<file path="config.mk">
export PLATFORM = asap7
export DESIGN_NAME = autobus_gen
export DESIGN_NICKNAME = d
export VERILOG_FILES = /design/src/rtl/autobus_gen.sv
export SDC_FILE = /design/constraint.sdc
export NUM_CORES = 1
export LEC_CHECK = 0
export BUFFER_PORTS_ARGS = -buffer_cell BUFx2_ASAP7_75t_R
export CAP_MARGIN = 10
export CELL_PAD_IN_SITES_DETAIL_PLACEMENT = 1
export CELL_PAD_IN_SITES_GLOBAL_PLACEMENT = 1
export CORE_AREA = 1 1 21.2 21.4
export CORNER = BC
export CTS_CLUSTER_DIAMETER = 20
export DETAILED_ROUTE_END_ITERATION = 8
export DIE_AREA = 0 0 22.2 22.4
export PLACE_DENSITY = 0.71
export SETUP_SLACK_MARGIN = 5.0
export SLEW_MARGIN = 10
export SYNTH_ARGS = -nofsm -noshare
export SYNTH_HDL_FRONTEND = slang
export SYNTH_SLANG_ARGS = --single-unit
</file>
<file path="constraint.sdc">
# times in ps, capacitances in fF
create_clock -name clk -period 445 [get_ports clk]
set_input_delay 44.5 -clock clk [delete_from_list [all_inputs] [get_ports clk]]
set_output_delay 44.5 -clock clk [all_outputs]
set_load 1 [all_outputs]
</file>
<file path="src/rtl/autobus_gen.sv">
// Multi-channel framed packet generator: sop/eop/sof/eof, channel tags, rdy back-pressure.
// Optional macro AUTOBUS_GEN_PRBS_EN builds the mode-3 LFSR; without it mode 3 behaves as mode 0.
module autobus_gen #(
   parameter int DWID = 16,
   parameter int CHN  = 4,
   parameter int CWID = 4
) (
   input  logic             clk,
   input  logic             rst,
   input  logic             en,
   input  logic [1:0]       mode,
   input  logic [15:0]      pkt_len,
   input  logic [15:0]      frm_len,
   input  logic [15:0]      pkt_interval,
   input  logic [31:0]      seed,
   input  logic             rdy,
   output logic             sop,
   output logic             eop,
   output logic             sof,
   output logic             eof,
   output logic [CWID-1:0]  chn,
   output logic [DWID-1:0]  dat,
   output logic             dav,
   output logic [31:0]      pkt_cnt
);

   typedef enum logic [1:0] {IDLE, DATA, GAP} state_t;

   localparam int LW = DWID - CWID;
   localparam logic [32:0] DMAX = (33'd1 << DWID) - 33'd1;
   localparam logic [32:0] LMAX = (33'd1 << LW) - 33'd1;

   state_t state, state_nxt;

   logic [15:0]     b_q, l_q, gap_q;
   logic [CWID-1:0] c_q;
   logic [15:0]     len_q, frm_q, ivl_q;
   logic [1:0]      mode_q;
   logic [31:0]     seed_q;

   logic            at_fs, issue, last_beat, last_chn, last_line, cfg_ld;
   logic [15:0]     len_e, frm_e, ivl_e;
   logic [1:0]      mode_e;
   logic [31:0]     seed_e;
   logic [32:0]     b33;
   logic [DWID-1:0] dat_inc, dat_nxt;
   logic [LW-1:0]   lo;

   function automatic logic [15:0] nz(input logic [15:0] v);
      return (v == 16'd0) ? 16'd1 : v;
   endfunction

   // At a frame start the live inputs are used directly, so the sof beat already
   // sees new settings; they are captured when that beat issues and held for the frame.
   assign at_fs  = (b_q == 16'd0) && (c_q == '0) && (l_q == 16'd0);
   assign len_e  = at_fs ? nz(pkt_len) : len_q;
   assign frm_e  = at_fs ? nz(frm_len) : frm_q;
   assign mode_e = at_fs ? mode : mode_q;
   assign seed_e = at_fs ? seed : seed_q;
   assign ivl_e  = (b_q == 16'd0) ? pkt_interval : ivl_q;

   assign last_beat = (b_q == len_e - 16'd1);
   assign last_chn  = (c_q == CWID'(CHN - 1));
   assign last_line = (l_q == frm_e - 16'd1);

   assign b33     = {17'd0, b_q};
   assign dat_inc = (b33 > DMAX) ? DMAX[DWID-1:0] : b33[DWID-1:0];
   assign lo      = (b33 > LMAX) ? LMAX[LW-1:0] : b33[LW-1:0];

`ifdef AUTOBUS_GEN_PRBS_EN
   logic [31:0] lfsr_q, lfsr_e;

   function automatic logic [31:0] lstep(input logic [31:0] s);
      return {s[30:0], s[31] ^ s[21] ^ s[1] ^ s[0]};
   endfunction

   assign lfsr_e = at_fs ? ((seed_e == 32'd0) ? 32'd1 : seed_e) : lfsr_q;

   always_ff @(posedge clk) begin
      if (rst)        lfsr_q <= 32'd1;
      else if (issue) lfsr_q <= lstep(lfsr_e);
   end
`else
   logic unused_seed;
   assign unused_seed = ^seed_e;
`endif

   always_comb begin
      dat_nxt = dat_inc;
      unique case (mode_e)
         2'd0: dat_nxt = dat_inc;
         2'd1: dat_nxt = {c_q, lo};
         2'd2: dat_nxt = seed_e[DWID-1:0];
         default: begin
`ifdef AUTOBUS_GEN_PRBS_EN
            dat_nxt = lfsr_e[DWID-1:0];
`else
            dat_nxt = dat_inc;
`endif
         end
      endcase
   end

   // A new packet is never started while en is low; an open packet always completes.
   always_comb begin
      state_nxt = state;
      issue     = 1'b0;
      unique case (state)
         IDLE: if (en) state_nxt = DATA;
         DATA: begin
            if ((b_q == 16'd0) && !en) begin
               state_nxt = IDLE;
            end else begin
               issue = rdy;
               if (rdy && last_beat && (ivl_e != 16'd0)) state_nxt = GAP;
            end
         end
         GAP: if (gap_q == 16'd0) state_nxt = en ? DATA : IDLE;
         default: state_nxt = IDLE;
      endcase
   end

   assign cfg_ld = ((state == IDLE) && en) || (issue && at_fs);

   always_ff @(posedge clk) begin
      if (rst) begin
         state  <= IDLE;
         b_q    <= 16'd0;
         c_q    <= '0;
         l_q    <= 16'd0;
         gap_q  <= 16'd0;
         len_q  <= 16'd1;
         frm_q  <= 16'd1;
         ivl_q  <= 16'd0;
         mode_q <= 2'd0;
         seed_q <= 32'd0;
      end else begin
         state <= state_nxt;
         if (cfg_ld) begin
            len_q  <= len_e;
            frm_q  <= frm_e;
            mode_q <= mode_e;
            seed_q <= seed_e;
         end
         if (issue && (b_q == 16'd0)) ivl_q <= ivl_e;
         if (state_nxt == IDLE) begin
            b_q <= 16'd0;
            c_q <= '0;
            l_q <= 16'd0;
         end else if (issue) begin
            if (last_beat) begin
               b_q <= 16'd0;
               if (last_chn) begin
                  c_q <= '0;
                  l_q <= last_line ? 16'd0 : l_q + 16'd1;
               end else begin
                  c_q <= c_q + 1'b1;
               end
            end else begin
               b_q <= b_q + 16'd1;
            end
         end
         // GAP runs ivl cycles: load ivl-1 and leave when the count reaches zero.
         if (issue && last_beat)
            gap_q <= ivl_e - 16'd1;
         else if ((state == GAP) && (gap_q != 16'd0))
            gap_q <= gap_q - 16'd1;
      end
   end

   always_ff @(posedge clk) begin
      if (rst) begin
         dav     <= 1'b0;
         sop     <= 1'b0;
         eop     <= 1'b0;
         sof     <= 1'b0;
         eof     <= 1'b0;
         chn     <= '0;
         dat     <= '0;
         pkt_cnt <= 32'd0;
      end else begin
         dav <= issue;
         sop <= issue && (b_q == 16'd0);
         eop <= issue && last_beat;
         sof <= issue && at_fs;
         eof <= issue && last_beat && last_chn && last_line;
         if (issue) begin
            chn <= c_q;
            dat <= dat_nxt;
         end
         if (issue && last_beat) pkt_cnt <= pkt_cnt + 32'd1;
      end
   end

endmodule

</file>
# Word-level counts from Yosys, hierarchy flattened
# Index checks and enable logic that the tools add are counted.
# classes
n_lt_le_gt_ge	2
mux	23
add_sub_neg	8
reduce_logical	28
eq_ne	7
# ops
op	n
$mux 16	11
$logic_not 16->1	5
$sub 16x1->16 const B	4
$add 16x1->16 const B	2
$add 32x1->32 const B	1
$eq 16x16->1	2
$pmux 16 s2	1
$reduce_bool 16->1	2
$gt 16x12->1 const B	1
$gt 16x16->1 const B	1
$logic_and 1x1->1	12
$mux 12	1
$mux 2	5
$pmux 2 s3	1
$add 4x1->4 const B	1
$eq 2x1->1 const B	2
$eq 2x2->1 const B	2
$eq 4x2->1 const B	1
$logic_not 2->1	2
$logic_not 4->1	1
$mux 4	1
$mux 1	3
$reduce_and 3->1	1
$reduce_and 2->1	1
4 further kinds	4
# totals
inputBits	86
out_inout_bits	57
register_bits	177

# Depth between registers and ports, before layout
# Gate-level depths: netlist of run 1.
# logic_depth
word_depth	13
depth_mapped	21

# Least setup slack after synthesis of run 1
# OpenSTA, ideal clock, no wires.
# synth_path
path_type	flip-flop to flip-flop
from	register l_q[6]
to	register l_q[15]
stages_incl_launch_ff	20
synth_period_minus_slack_ps	499.2
required_ps	430.1
arrival_time_ps	484.3
path_buffers	5
setup_time_ps	14.9
slack_ps	-54.2
cell_sequence	DFFHQNx1 BUFx6f AND4x1 AND3x1 BUFx6f AND5x1 AOI21x1 OA211x2 BUFx6f AND3x1 OR4x1 AO211x2 OR5x1 BUFx3 OR5x1 BUFx3 OR5x1 OR3x1 XOR2x2 AND2x4
# synth_via
elab_chain_cells	12
# synth_lines
item	line_no	rtl
start: declaration	35	logic [15:0] b_q, l_q, gap_q;
start signal: assignment	155	l_q <= last_line ? 16'd0 : l_q + 16'd1;
$logic_not 16->1	55	assign at_fs = (b_q == 16'd0) && (c_q == '0) && (l_q == 16'd0);
$logic_and 1x1->1	55	
$mux 16	56	assign len_e = at_fs ? nz(pkt_len) : len_q;
$sub 16x1->16	62	assign last_beat = (b_q == len_e - 16'd1);
$eq 16x16->1	62	
$logic_and 1x1->1 (2 in a row)	115	if (rdy && last_beat && (ivl_e != 16'd0)) state_nxt = GAP;
$mux 2	115	
$mux 2	111	if ((b_q == 16'd0) && !en) begin
$pmux 2 s3	108	unique case (state)
$logic_not 2->1	146	if (state_nxt == IDLE) begin
$reduce_or 2->1 (no source line)	n/a	
# Several ways; a longest one is shown, not always the timed one.
# A chain may end at the register's enable or synchronous reset.

# Worst setup path in the final report of run 1
# layout_path
from	register l_q[13]
to	register pkt_cnt[30]
# layout_via
elab_chain_cells	6
# layout_lines
item	line_no	rtl
$logic_not 16->1	55	
$logic_and 1x1->1	55	
$mux 16	56	
$sub 16x1->16	62	
$eq 16x16->1	62	
$logic_and 1x1->1	191	if (issue && last_beat) pkt_cnt <= pkt_cnt + 32'd1;
end signal: assignment	191	
end: declaration	24	output logic [31:0] pkt_cnt
# No other way between the ends.

==> results of run 1 <==
[metal layers]
| layer | vias up | GRT usage | wire, um |
|---|---|---|---|
| M4 | 86 | 0.0282 | 288 |
| M7 | - | 0 | 0 |
| M3 | 514 | 0.203 | 2010 |
| M2 | 7200 | 0.233 | 1660 |
| M1 | 5181 | - | - |
| M5 | 0 | 0.0233 | 92 |
| M6 | 0 | 0 | 0 |
[power breakdown]
group          total [uW]  internal (uW)  switching [uW]
clock network         544            284             260
registers             648            629            18.6
logic                 227            118             110
total                1420           1030             389
[area by class of cell]
class	instances	area (um2)	area share
Clock buffer	21	4.18	0.0214
Clock inverter	11	1.55	0.00789
Inverter	134	5.88	0.0300
Multi-Input combinational cell	910	98.2	0.501
Sequential cell	177	51.6	0.264
Tap cell	150	4.37	0.0223
Timing Repair Buffer	358	30.1	0.153
[final timing paths]
path | cells after the start | to
hold reg to reg | 2 | gap_q[15]$_SDFFE_PP0P_
setup / recovery | 16 | pkt_cnt[30]$_SDFFE_PP0P_
setup reg to reg | 16 | pkt_cnt[30]$_SDFFE_PP0P_
hold / removal | 3 | len_q[13]$_SDFFE_PP0P_
[cells in the final DEF (no fill, tap or decap), types with 24 or more instances in the layout]
master                count
NAND2x1_ASAP7_75t_R     104
AND4x1_ASAP7_75t_R       28
AOI21x1_ASAP7_75t_R      34
NOR2x1_ASAP7_75t_R       61
XNOR2x2_ASAP7_75t_R      47
OR3x1_ASAP7_75t_R        45
AND5x1_ASAP7_75t_R       24
AND2x2_ASAP7_75t_R       46
OAI21x1_ASAP7_75t_R      34
INVx1_ASAP7_75t_R       133
OA211x2_ASAP7_75t_R      93
OR2x2_ASAP7_75t_R        34
BUFx2_ASAP7_75t_R       164
AND3x1_ASAP7_75t_R       70
DFFHQNx1_ASAP7_75t_R    176
BUFx3_ASAP7_75t_R       177
AO21x1_ASAP7_75t_R      109
OR4x1_ASAP7_75t_R        28
[through the flow]
stage / setup slack (ps) / power (uW) / std cells
final: -0.351 / 1420 / 1761
after global routing: -10.0 / 1460 / 1761
after CTS: -6.02 / 1430 / 1756
after detailed placement: -29.2 / 882 / 1671
after global placement: -24.9 / 879 / 1671
after floorplan: -39.3 / 827 / 1301
[critical path, stage by stage (launching register included)]
cell and delay [ps]:
DFFHQNx1_ASAP7_75t_R 40, AND4x1_ASAP7_75t_R 30, AND3x2_ASAP7_75t_R 25, BUFx6f_ASAP7_75t_R 15, AND4x2_ASAP7_75t_R 33, BUFx6f_ASAP7_75t_R 18, NOR2x1_ASAP7_75t_R 7, AO21x1_ASAP7_75t_R 20
XOR2x2_ASAP7_75t_R 25, XNOR2x2_ASAP7_75t_R 26, AO211x2_ASAP7_75t_R 21, OR4x2_ASAP7_75t_R 35, OR4x1_ASAP7_75t_R 33, OR5x1_ASAP7_75t_R 40, OR5x1_ASAP7_75t_R 36, XNOR2x1_ASAP7_75t_R 18
AND2x4_ASAP7_75t_R 14
[timing repair]
item,CTS,global route
setup endpoints to repair,55,63
endpoints found under the hold margin,35,0
cloned,2,0
gates resized for setup,21,19
hold buffers,35,0
pin swaps,35,21
setup buffers,17,5
[cell families after synthesis]
logic type,after synthesis,share of synthesized area
XOR/XNOR,73,0.0734
AO/OA/AOI/OAI,331,0.228
flip-flops,177,0.322
buffers and inverters,215,0.0774
AND/OR/NAND/NOR,505,0.298
==> results, run 1 <==
- STA classifies the critical path startpoint as a flop.
- Final hold analysis gives a worst-case slack of 5.63 ps.
- The post-route cell area is just under 200 um2.
- In this run the most critical hold path is launched from pkt_len[13].
- Ranked by flip-flop count, first place goes to pkt_cnt.
- The final reports fail on setup timing.
- Of the synthesized area, sequential elements account for 0.322.
- After the last flow step, the layout net total stands at 1684.
- The sink count of the clock tree is about 180.
- The global route total overflow is 0.
- Before antenna repair, the detailed router went through 4 iterations.
- The reg-to-reg startpoint is l_q[13]$_SDFFE_PP0P_.
- The worst setup path is of the flop to flop kind.
- Of the post-synthesis cell area, the dominant cell type holds 0.322.
- The tightest min-delay check is of the primary input to flop type.
- Synthesis handed over a netlist of 1301 instances.
- Data arrives at the worst endpoint at just over 500 ps.
- The number of DRC violations after detailed-routing iteration 0 is 360.
- Dividing the synthesized area by the synthesized cell count gives 0.123 um2.
- The flow ran to the end, but the final reports show violations.
- Dividing the detail-routed via count by the number of cells gives 7.37.
- The relative max-transition margin is 0.346.
- Summed over all layers, the routed wires come to between 4000 and 5000 um.
- The via count of the first global-routing pass is about 12000.
- The final count of pins violating max slew was 0.
- The data required time at the worst endpoint is 509 ps.
- The share of the core filled with cells is 0.480.
- The relative area change from synthesis to final layout is 22.4%.
- The routed wirelength normalized by instance count is roughly 2.3 um.
- The H-tree depth is 4.
- The number of nets handed over by synthesis was approximately 1400.
- For the pin with the worst max-slew slack, the measured transition is 209 ps.
- After synthesis, the share of flip-flops with an asynchronous set or reset is 0.
- In this run the tool buffered the top-level ports with 126 buffer cells.
- The longest clock path from root to sink contains 2 buffers.
- The final critical-path setup slack is -0.351 ps.
- The clock transition time at the flip-flop clock pins of the worst setup and hold paths is approximately 15 ps.
- After synthesis, the cell types taking the most area are DFFHQNx1_ASAP7_75t_R (32%), OA211x2_ASAP7_75t_R (6.7%), AO21x1_ASAP7_75t_R (6.2%).
- Setup repair after global routing could not meet its margin everywhere.
- The area of the core is ~400 um2.
- The number of DRC violations after detailed routing is 0.
- The root buffer cell is BUFx4_ASAP7_75t_R.
- The layout cell share with drive strength beyond 1 is 0.436.
- The highest clock rate is around 2.2 GHz.
- The endpoint kind of the worst setup timing path is a flop.
- The cell area reported after detailed placement is roughly 180 um2.
- The initial core utilization is 0.392.
- On the final layout, the worst clock skew is between 10 and 15 ps.
- The total negative slack for setup checks is -0.351 ps.
- The number of warnings reported in the yosys synthesis log is 1.
- For this run, the leading register cell type out of synthesis is DFFHQNx1_ASAP7_75t_R.
- In the synthesized netlist, the cells that appear most often are DFFHQNx1_ASAP7_75t_R (177), INVx1_ASAP7_75t_R (134), AO21x1_ASAP7_75t_R (114), NAND2x1_ASAP7_75t_R (108), OA211x2_ASAP7_75t_R (92).
- The number of nets with antenna violations after routing is 0.
- Power spread over the standard cell area amounts to 7240 nW/um2.
- The static leakage is around 0.14 uW.
- The biggest area contributor in the post-synthesis netlist is DFFHQNx1_ASAP7_75t_R.
- Pin placement for this block handled between 100 and 150 I/O pins.
- The layout filler cell count is roughly 2800.
- The number of CTS-inserted buffers is 17.
- Detailed placement ended at an HPWL of ~3100 um.
- The overall die height is 22.4 um.
- The minimum clock period after layout is between 400 and 500 ps.
- The final hold violation count came to 0.
- The number of rows in the core area is 75.
- The TritonCTS clock tree is built.
- The global-route wire length before repair is roughly 6300 um.
- The post-synthesis instance area is 160 um2.
- Of all nets on the critical path, the largest fanout is 7.
- The die covers between 400 and 500 um2.
- The register with the most flip-flops in the layout has 32 of them.
- The worst setup path startpoint is l_q[13]$_SDFFE_PP0P_.
- Entering global routing, the biggest net connects just over 70 pins.
- Detailed routing inserted a total of 13000 vias.
- The number of antenna repair diodes is 0.
- The global-route usage over all layers is 0.100.
- The clock reaches the later pin of the worst-skew pair after between 70 and 80 ps.
- The number of distinct library cells after synthesis is 36.
- At the end of routability-driven placement, the weighted congestion stood at roughly 0.56.
- VDD sags by at most roughly 0.0025 V.
- The die span in x is about 22 um.
- Max-cap violations in this run came to 0.
- DFFHQNx1_ASAP7_75t_R is the most common cell in the netlist.
- The number of setup violations in the final report is 1.
- The slack of the worst reg-to-reg path is -0.4 ps.
- The ratio of final minimum period to clock period is 1.00.
- Counting flops and latches in the post-synthesis netlist gives about 180.
No activity file was read; power rests on OpenSTA's default activity.
==> run 2: changes to the inputs <==
BUFFER_PORTS_ARGS = -buffer_cell BUFx3_ASAP7_75t_R   (was -buffer_cell BUFx2_ASAP7_75t_R)
CTS_CLUSTER_SIZE = 25   (was not set)
HOLD_SLACK_MARGIN = 15.0   (was not set)
==> run 2 against run 1 <==
Compared with the run above: largest power group unchanged; die area is the same; clock power is 14% higher; critical endpoint unchanged; combinational power up 8%; highest routed layer unchanged; maximum frequency shrank 2.3%; count of clock-buffer cells in the layout rose by 4; sequential power is essentially flat; the run still ends with setup timing unresolved; utilization is 1.8 points higher; setup slack got worse by 11 ps.
==> results, run 2 (same netlist as run 1, synthesis figures left out) <==
- Setup repair after global routing could not meet its margin everywhere.
- The internal portion of the total power is between 1000 and 1500 uW.
- The highest clock rate is about 2.2 GHz.
- The final net count is between 1500 and 2000.
- The checks that failed: setup timing.
- The number of DRC violations after detailed routing is 0.
- The worst setup path is of the flop to flop kind.
- The cell depth of the worst hold path is 4.
- The final count of pins violating max slew is 0.
- The wire length on M2 is 1690 um.
- In this run the power spent charging and discharging nets is roughly 390 uW.
- Dividing the detail-routed wire length by the instance count gives approximately 2.3 um.
- In the routed layout, each cell is associated on average with a via count of roughly 7.4.
- In this run the critical register-to-register path is captured at pkt_cnt[30]$_SDFFE_PP0P_.
- Leaving out fill and tap cells, the most frequent cell in the layout is BUFx3_ASAP7_75t_R.
- STA puts the critical path data required time at ~500 ps.
- In this run the vertical extent of the chip is about 22 um.
- The final wirelength is ~4200 um.
- The count of nets left with antenna violations once routing finished came out at 0.
- The kind of start point of the critical path is a flop.
- IR analysis of the VDD net gives a maximum drop of between 0.002 and 0.003 V.
- The global-route usage over all layers is 0.103.
- The layout cell share with drive strength beyond 1 is 0.456.
- The clock transition time at the flip-flop clock pins of the worst setup and hold paths is between 10 and 15 ps.
- Across the run, the number of max-cap violations was 0.
- The reg-to-reg startpoint is b_q[11]$_SDFFE_PP0P_.
- After legalization and detailed placement, the total HPWL measured between 3000 and 4000 um.
- Setup slack on the critical path of the routed design comes to -10.9 ps.
- Clock tree synthesis found a total of around 180 sinks.
- Summed over all layers, the global routing overflow is 0.
- The number of clock buffers added by TritonCTS is 17.
- The layout filler cell count is between 2000 and 3000.
- The ratio of final minimum period to clock period is 1.02.
- The register with the most flip-flops in the layout has 32 of them.
- The minimum hold slack is around 21 ps.
- The die span in x is about 22 um.
- The endpoint kind of the worst setup timing path is a flop.
- The area of the die is ~500 um2.
- The pin count of the biggest net entering global routing is 76.
- For hold timing, the worst endpoint is seed_q[5]$_SDFFE_PP0P_.
- For this run, the detailed router's first-pass iteration total came to 5.
- At the end of routability-driven placement, the weighted congestion stood at between 0.5 and 0.6.
- 0 antenna diodes ended up in the layout.
- The number of setup violations in the final report is 9.
- During I/O placement, the number of pins put on the boundary was 143.
- For the pin with the worst max-slew slack, the measured transition is around 140 ps.
- The minimum clock period after layout is about 460 ps.
- The worst reg-to-reg path cell count is 16.
- The TritonCTS clock tree is built.
- The switching power as a share of total power is 0.261.
- The initial core utilization is 0.392.
- The count of buffers inserted at the top-level ports is 126.
- In the detailed route, the total length drawn on M3 is approximately 2200 um.
- Of the total power, combinational logic draws 0.163.
- The relative area change from synthesis to final layout is 27.0%.
- The clock share of power is 0.409.
- The insertion delay of the later-clocked pin in the worst-skew pair is 71 ps.
- The class of the tightest hold or removal check is primary input to flop.
- In the layout the commonest cells are BUFx3_ASAP7_75t_R (293), DFFHQNx1_ASAP7_75t_R (176), INVx1_ASAP7_75t_R (133), AO21x1_ASAP7_75t_R (108).
- The beginning of the worst hold path is seed[5].
- The flow ran to the end, but the final reports show violations.
- pkt_cnt holds more flip-flops than any other register.
- The buffer depth of the longest clock path is 2.
- After the first detailed-routing iteration, the DRC count stood at between 200 and 300.
- The biggest fanout along the worst timing path is 8.
- The via count of the first global-routing pass is 12700.
- Of the total power, registers draw 0.428.
- The total vias in the final route is approximately 13000.
- In this run the clock root is driven by a BUFx4_ASAP7_75t_R.
- Across all register-to-register paths, the minimum setup slack is -11 ps.
- The core region is ~410 um2.
- The worst setup path startpoint is b_q[11]$_SDFFE_PP0P_.
- The final hold violation count was 0.
- The ratio of total power to cell area is around 7400 nW/um2.
- The number of rows in the core area is 75.
- Data arrives at the worst endpoint at 519 ps.
- The static leakage is roughly 0.15 uW.
- The first global-routing pass estimated roughly 6500 um of wire.
- The worst clock skew is slightly above 8 ps.
- The relative max-transition margin is 0.559.
- The H-tree depth is 4.
- The M4 wire length is ~300 um.
- The share of the core filled with cells is 0.498.
run 2: area by class of cell:
| class | instances | area, um2 | area share |
|---|---|---|---|
| Clock buffer | 25 | 5.41 | 0.0266 |
| Clock inverter | 7 | 1.04 | 0.00509 |
| Inverter | 134 | 5.88 | 0.0289 |
| Multi-Input combinational cell | 911 | 98.3 | 0.484 |
| Sequential cell | 177 | 51.6 | 0.254 |
| Tap cell | 150 | 4.37 | 0.0215 |
| Timing Repair Buffer | 421 | 36.6 | 0.180 |
run 2: worst max-delay path by stage:
stage	end	slack (ps)	cells after the start
3_5_place_dp	pkt_cnt[18]$_SDFFE_PP0P_	-21	17
3_3_place_gp	pkt_cnt[18]$_SDFFE_PP0P_	-18	17
4_1_cts	pkt_cnt[30]$_SDFFE_PP0P_	-5	17
2_1_floorplan	l_q[15]$_SDFFE_PP0P_	-39	20
5_1_grt	pkt_cnt[30]$_SDFFE_PP0P_	-19	17
6_report	pkt_cnt[30]$_SDFFE_PP0P_	-11	16
run 2: what timing repair did:
item / 4_1_cts / 5_1_grt
pin swaps: 20 / 40
gates cloned: 2 / 1
hold endpoints to repair: 64 / 13
resized for setup: 20 / 21
setup buffers: 8 / 11
setup endpoints to repair: 46 / 51
hold buffers: 94 / 13
run 2: stage by stage:
stage / setup slack (ps) / power, uW / cell area (um2) / std cells / TNS, ps
after floorplan: -39.3 / 827 / 161 / 1301 / -284
after global placement: -18.1 / 884 / 185 / 1665 / -144
after detailed placement: -20.6 / 886 / 185 / 1665 / -227
after CTS: -4.95 / 1510 / 200 / 1801 / -6.53
after global routing: -18.7 / 1550 / 203 / 1825 / -236
final: -10.9 / 1510 / 203 / 1825 / -33.2
run 2: metal layers:
layer / track usage / share of wire
M2: 0.232 / 0.40
M3: 0.216 / 0.51
M4: 0.0291 / 0.070
M5: 0.0222 / 0.021
M6: 0 / 0
M7: 0 / 0
run 2: worst max-delay path, stage by stage, from the launching register on:
cell,delay [ps]
DFFHQNx1_ASAP7_75t_R,40
AND4x1_ASAP7_75t_R,29
AND2x2_ASAP7_75t_R,30
BUFx3_ASAP7_75t_R,24
AND5x1_ASAP7_75t_R,31
AO21x1_ASAP7_75t_R,15
XOR2x2_ASAP7_75t_R,22
AND3x1_ASAP7_75t_R,14
OR4x1_ASAP7_75t_R,30
AO211x2_ASAP7_75t_R,22
OR4x1_ASAP7_75t_R,28
BUFx6f_ASAP7_75t_R,15
OR4x1_ASAP7_75t_R,31
OR5x1_ASAP7_75t_R,43
OR5x1_ASAP7_75t_R,38
XNOR2x1_ASAP7_75t_R,18
AND2x4_ASAP7_75t_R,14
run 2: power groups by stage:
stage | logic, uW | clock network (uW) | registers [uW]
after global placement | 217 | 0 | 667
after detailed placement | 219 | 0 | 667
after floorplan | 162 | 0 | 665
after global routing | 257 | 646 | 649
after CTS | 240 | 626 | 648
final | 246 | 619 | 648
==> run 3: changes to the inputs <==
RECOVER_POWER = 25   (was not set)
==> run 3 against run 2 <==
Compared with the run above: the run still ends with setup timing unresolved; final area decreased by 0.29%; cell count unchanged; setup slack got worse by 0.37 ps; sequential share of layout area increased by 0.075 points; critical path type unchanged; critical endpoint unchanged; highest routed layer unchanged.
==> results, run 3 (same netlist as run 1, synthesis figures left out) <==
- The number of nets with antenna violations after routing is 0.
- The static leakage is between 0.1 and 0.15 uW.
- The data required time at the worst endpoint is about 500 ps.
- The first-pass iteration count of the detailed router is 6.
- From bottom edge to top edge, the die measures 22.4 um.
- The register with the most flip-flops is pkt_cnt.
- The post-route cell area is 203 um2.
- The TritonCTS clock tree is built.
- The buffer depth of the longest clock path is 2.
- The peak ir drop on the vdd network is approximately 0.0027 V.
- CTS saw around 180 sinks.
- The most frequent standard cell in the layout excluding fill and tap cells is BUFx3_ASAP7_75t_R.
- The H-tree depth is 4.
- The number of rows in the core area is 75.
- Setup repair after global routing could not meet its margin everywhere.
- The biggest fanout along the worst timing path is 6.
- After detailed routing, the average wire length per cell comes to 2.32 um.
- The relative max-transition margin is 0.538.
- The number of DRC violations after detailed-routing iteration 0 is roughly 300.
- The layout cell share with drive strength beyond 1 is 0.456.
- The count of buffers inserted at the top-level ports is roughly 130.
- At the pin with the least slew margin, the transition time is between 100 and 150 ps.
- In this run the horizontal extent of the chip is ~22 um.
- The class of the most critical setup path is flop to flop.
- The pre-CTS worst setup slack is -20.6 ps.
- Detailed routing inserted a total of 13400 vias.
- Clock tree synthesis selected as its root buffer the cell BUFx4_ASAP7_75t_R.
- Leaving out fill and tap cells, the most frequent cells in the layout are BUFx3_ASAP7_75t_R (252), DFFHQNx1_ASAP7_75t_R (176), BUFx2_ASAP7_75t_R (148), INVx1_ASAP7_75t_R (133), AO21x1_ASAP7_75t_R (108).
- The final wirelength is 4230 um.
- The flip-flop count of the largest register, all copies and words added is 32.
- Setup violations remaining at the end of the flow were counted as 9.
- Clock-pin slew was measured on the worst setup and hold paths at 14 ps.
- Routability-driven placement finished with a final weighted congestion of 0.569.
- After detailed placement, the total cell area comes to between 150 and 200 um2.
- The final hold violation count is 0.
- The number of maximum-capacitance constraint violations is 0.
- The endpoint kind of the worst setup timing path is a flop.
- Detailed placement finished with a half-perimeter wire length of between 3000 and 4000 um.
- The final count of pins violating max slew was 0.
- Hold timing on the final database bottoms out at a slack of approximately 21 ps.
- The worst endpoint data arrival time is roughly 520 ps.
- The number of vias per cell is about 7.3.
- The worst clock skew is 8.18 ps.
- Buffers inserted during clock tree synthesis total 17.
- The flow ran to the end, but the final reports show violations.
- The total overflow left after global routing is 0.
- For this run, the post-layout net count is between 1500 and 2000.
- In this run the worst hold path is classified as primary input to flop.
- The number of DRC violations after detailed routing is 0.
- For this design the ratio of total power to cell area is ~7500 nW/um2.
- The final reports fail on setup timing.
- The area of the core is slightly above 400 um2.
- Dividing the final minimum period by the clock period gives 1.03.
- The number of antenna repair diodes is 0.
- The number of I/O pins is between 100 and 150.
- The area of the die is slightly below 500 um2.
- The initial utilization of the core area, before any placement, comes to 0.392.
- Clock latency on the worst-skew pair, taken at its later pin, is between 70 and 80 ps.
- Across every metal layer, demand over resource in global routing totals 0.103.
- Across all setup checks in the final design, the least slack found is -11.2 ps.
- The global-route wire length before repair is approximately 6500 um.
- The kind of start point of the critical path is a flop.
- The routed design could run at a clock period as short as approximately 460 ps.
- Entering global routing, the biggest net connects 76 pins.
- The highest clock rate is roughly 2.2 GHz.
- The area growth from synthesis to layout is 26.7%.
- The via count of the first global-routing pass came to 12700.
run 3: cell type report:
type                    count  area (um2)
multi-input cells         911        98.3
well taps                 150        4.37
flip-flops and latches    177        51.6
repair buffers            421        36.0
fillers                  2832         205
inverters                 134        5.88
clock buffers              25        5.41
clock inverters             7        1.04
run 3: power breakdown:
group,internal [uW],leakage [uW],switching (uW)
registers,629,0.0289,19.0
clock network,358,0.00591,261
logic,131,0.112,114
total,1120,0.147,394
run 3: path summary, 6_finish.rpt:
| kind | startpoint | endpoint | slack, ps | depth (start not counted) |
|---|---|---|---|---|
| worst max-delay path | b_q[13]$_SDFFE_PP0P_ | pkt_cnt[30]$_SDFFE_PP0P_ | -11 | 17 |
| worst max register to register | b_q[13]$_SDFFE_PP0P_ | pkt_cnt[30]$_SDFFE_PP0P_ | -11 | 17 |
| worst min register to register | gap_q[15]$_SDFFE_PP0P_ | gap_q[15]$_SDFFE_PP0P_ | 46 | 2 |
| worst min-delay path | seed[5] | seed_q[5]$_SDFFE_PP0P_ | 21 | 4 |
run 3: timing repair:
| item | 4_1_cts | 5_1_grt |
|---|---|---|
| endpoints found under the hold margin | 64 | 13 |
| setup buffers | 8 | 11 |
| hold buffers | 94 | 13 |
| pin swaps | 20 | 40 |
| endpoints found under the setup margin | 46 | 51 |
| gates resized for setup | 20 | 21 |
| gates cloned | 2 | 1 |
run 3: routing by layer:
layer,vias up,routed length [um],track usage,share of wire
M2,7423,1690,0.232,0.40
M4,88,294,0.0291,0.069
M6,0,0,0,0
M3,571,2160,0.216,0.51
M7,-,0,0,0
M5,0,88,0.0222,0.021
M1,5308,-,-,-
run 3: metrics by stage:
stage	utilization	power [uW]	cells	TNS, ps
final	0.497	1510	1825	-34.5
after global routing	0.497	1550	1825	-236
after CTS	0.491	1510	1801	-6.53
after detailed placement	0.453	886	1665	-227
after global placement	0.453	884	1665	-144
after floorplan	-	827	1301	-284
run 3: worst max-delay path, cell delays in order (launching register included):
cell and delay (ps):
DFFHQNx2_ASAP7_75t_R 42, AND4x2_ASAP7_75t_R 32, NAND2x1_ASAP7_75t_R 11, OR4x2_ASAP7_75t_R 39, BUFx6f_ASAP7_75t_R 20, BUFx4f_ASAP7_75t_R 16
AND5x1_ASAP7_75t_R 19, OA211x2_ASAP7_75t_R 24, AND3x1_ASAP7_75t_R 14, AO21x1_ASAP7_75t_R 20, AO211x2_ASAP7_75t_R 21, OR4x1_ASAP7_75t_R 28
BUFx6f_ASAP7_75t_R 15, OR4x1_ASAP7_75t_R 31, OR5x1_ASAP7_75t_R 43, OR5x1_ASAP7_75t_R 38, XNOR2x1_ASAP7_75t_R 18, AND2x4_ASAP7_75t_R 14
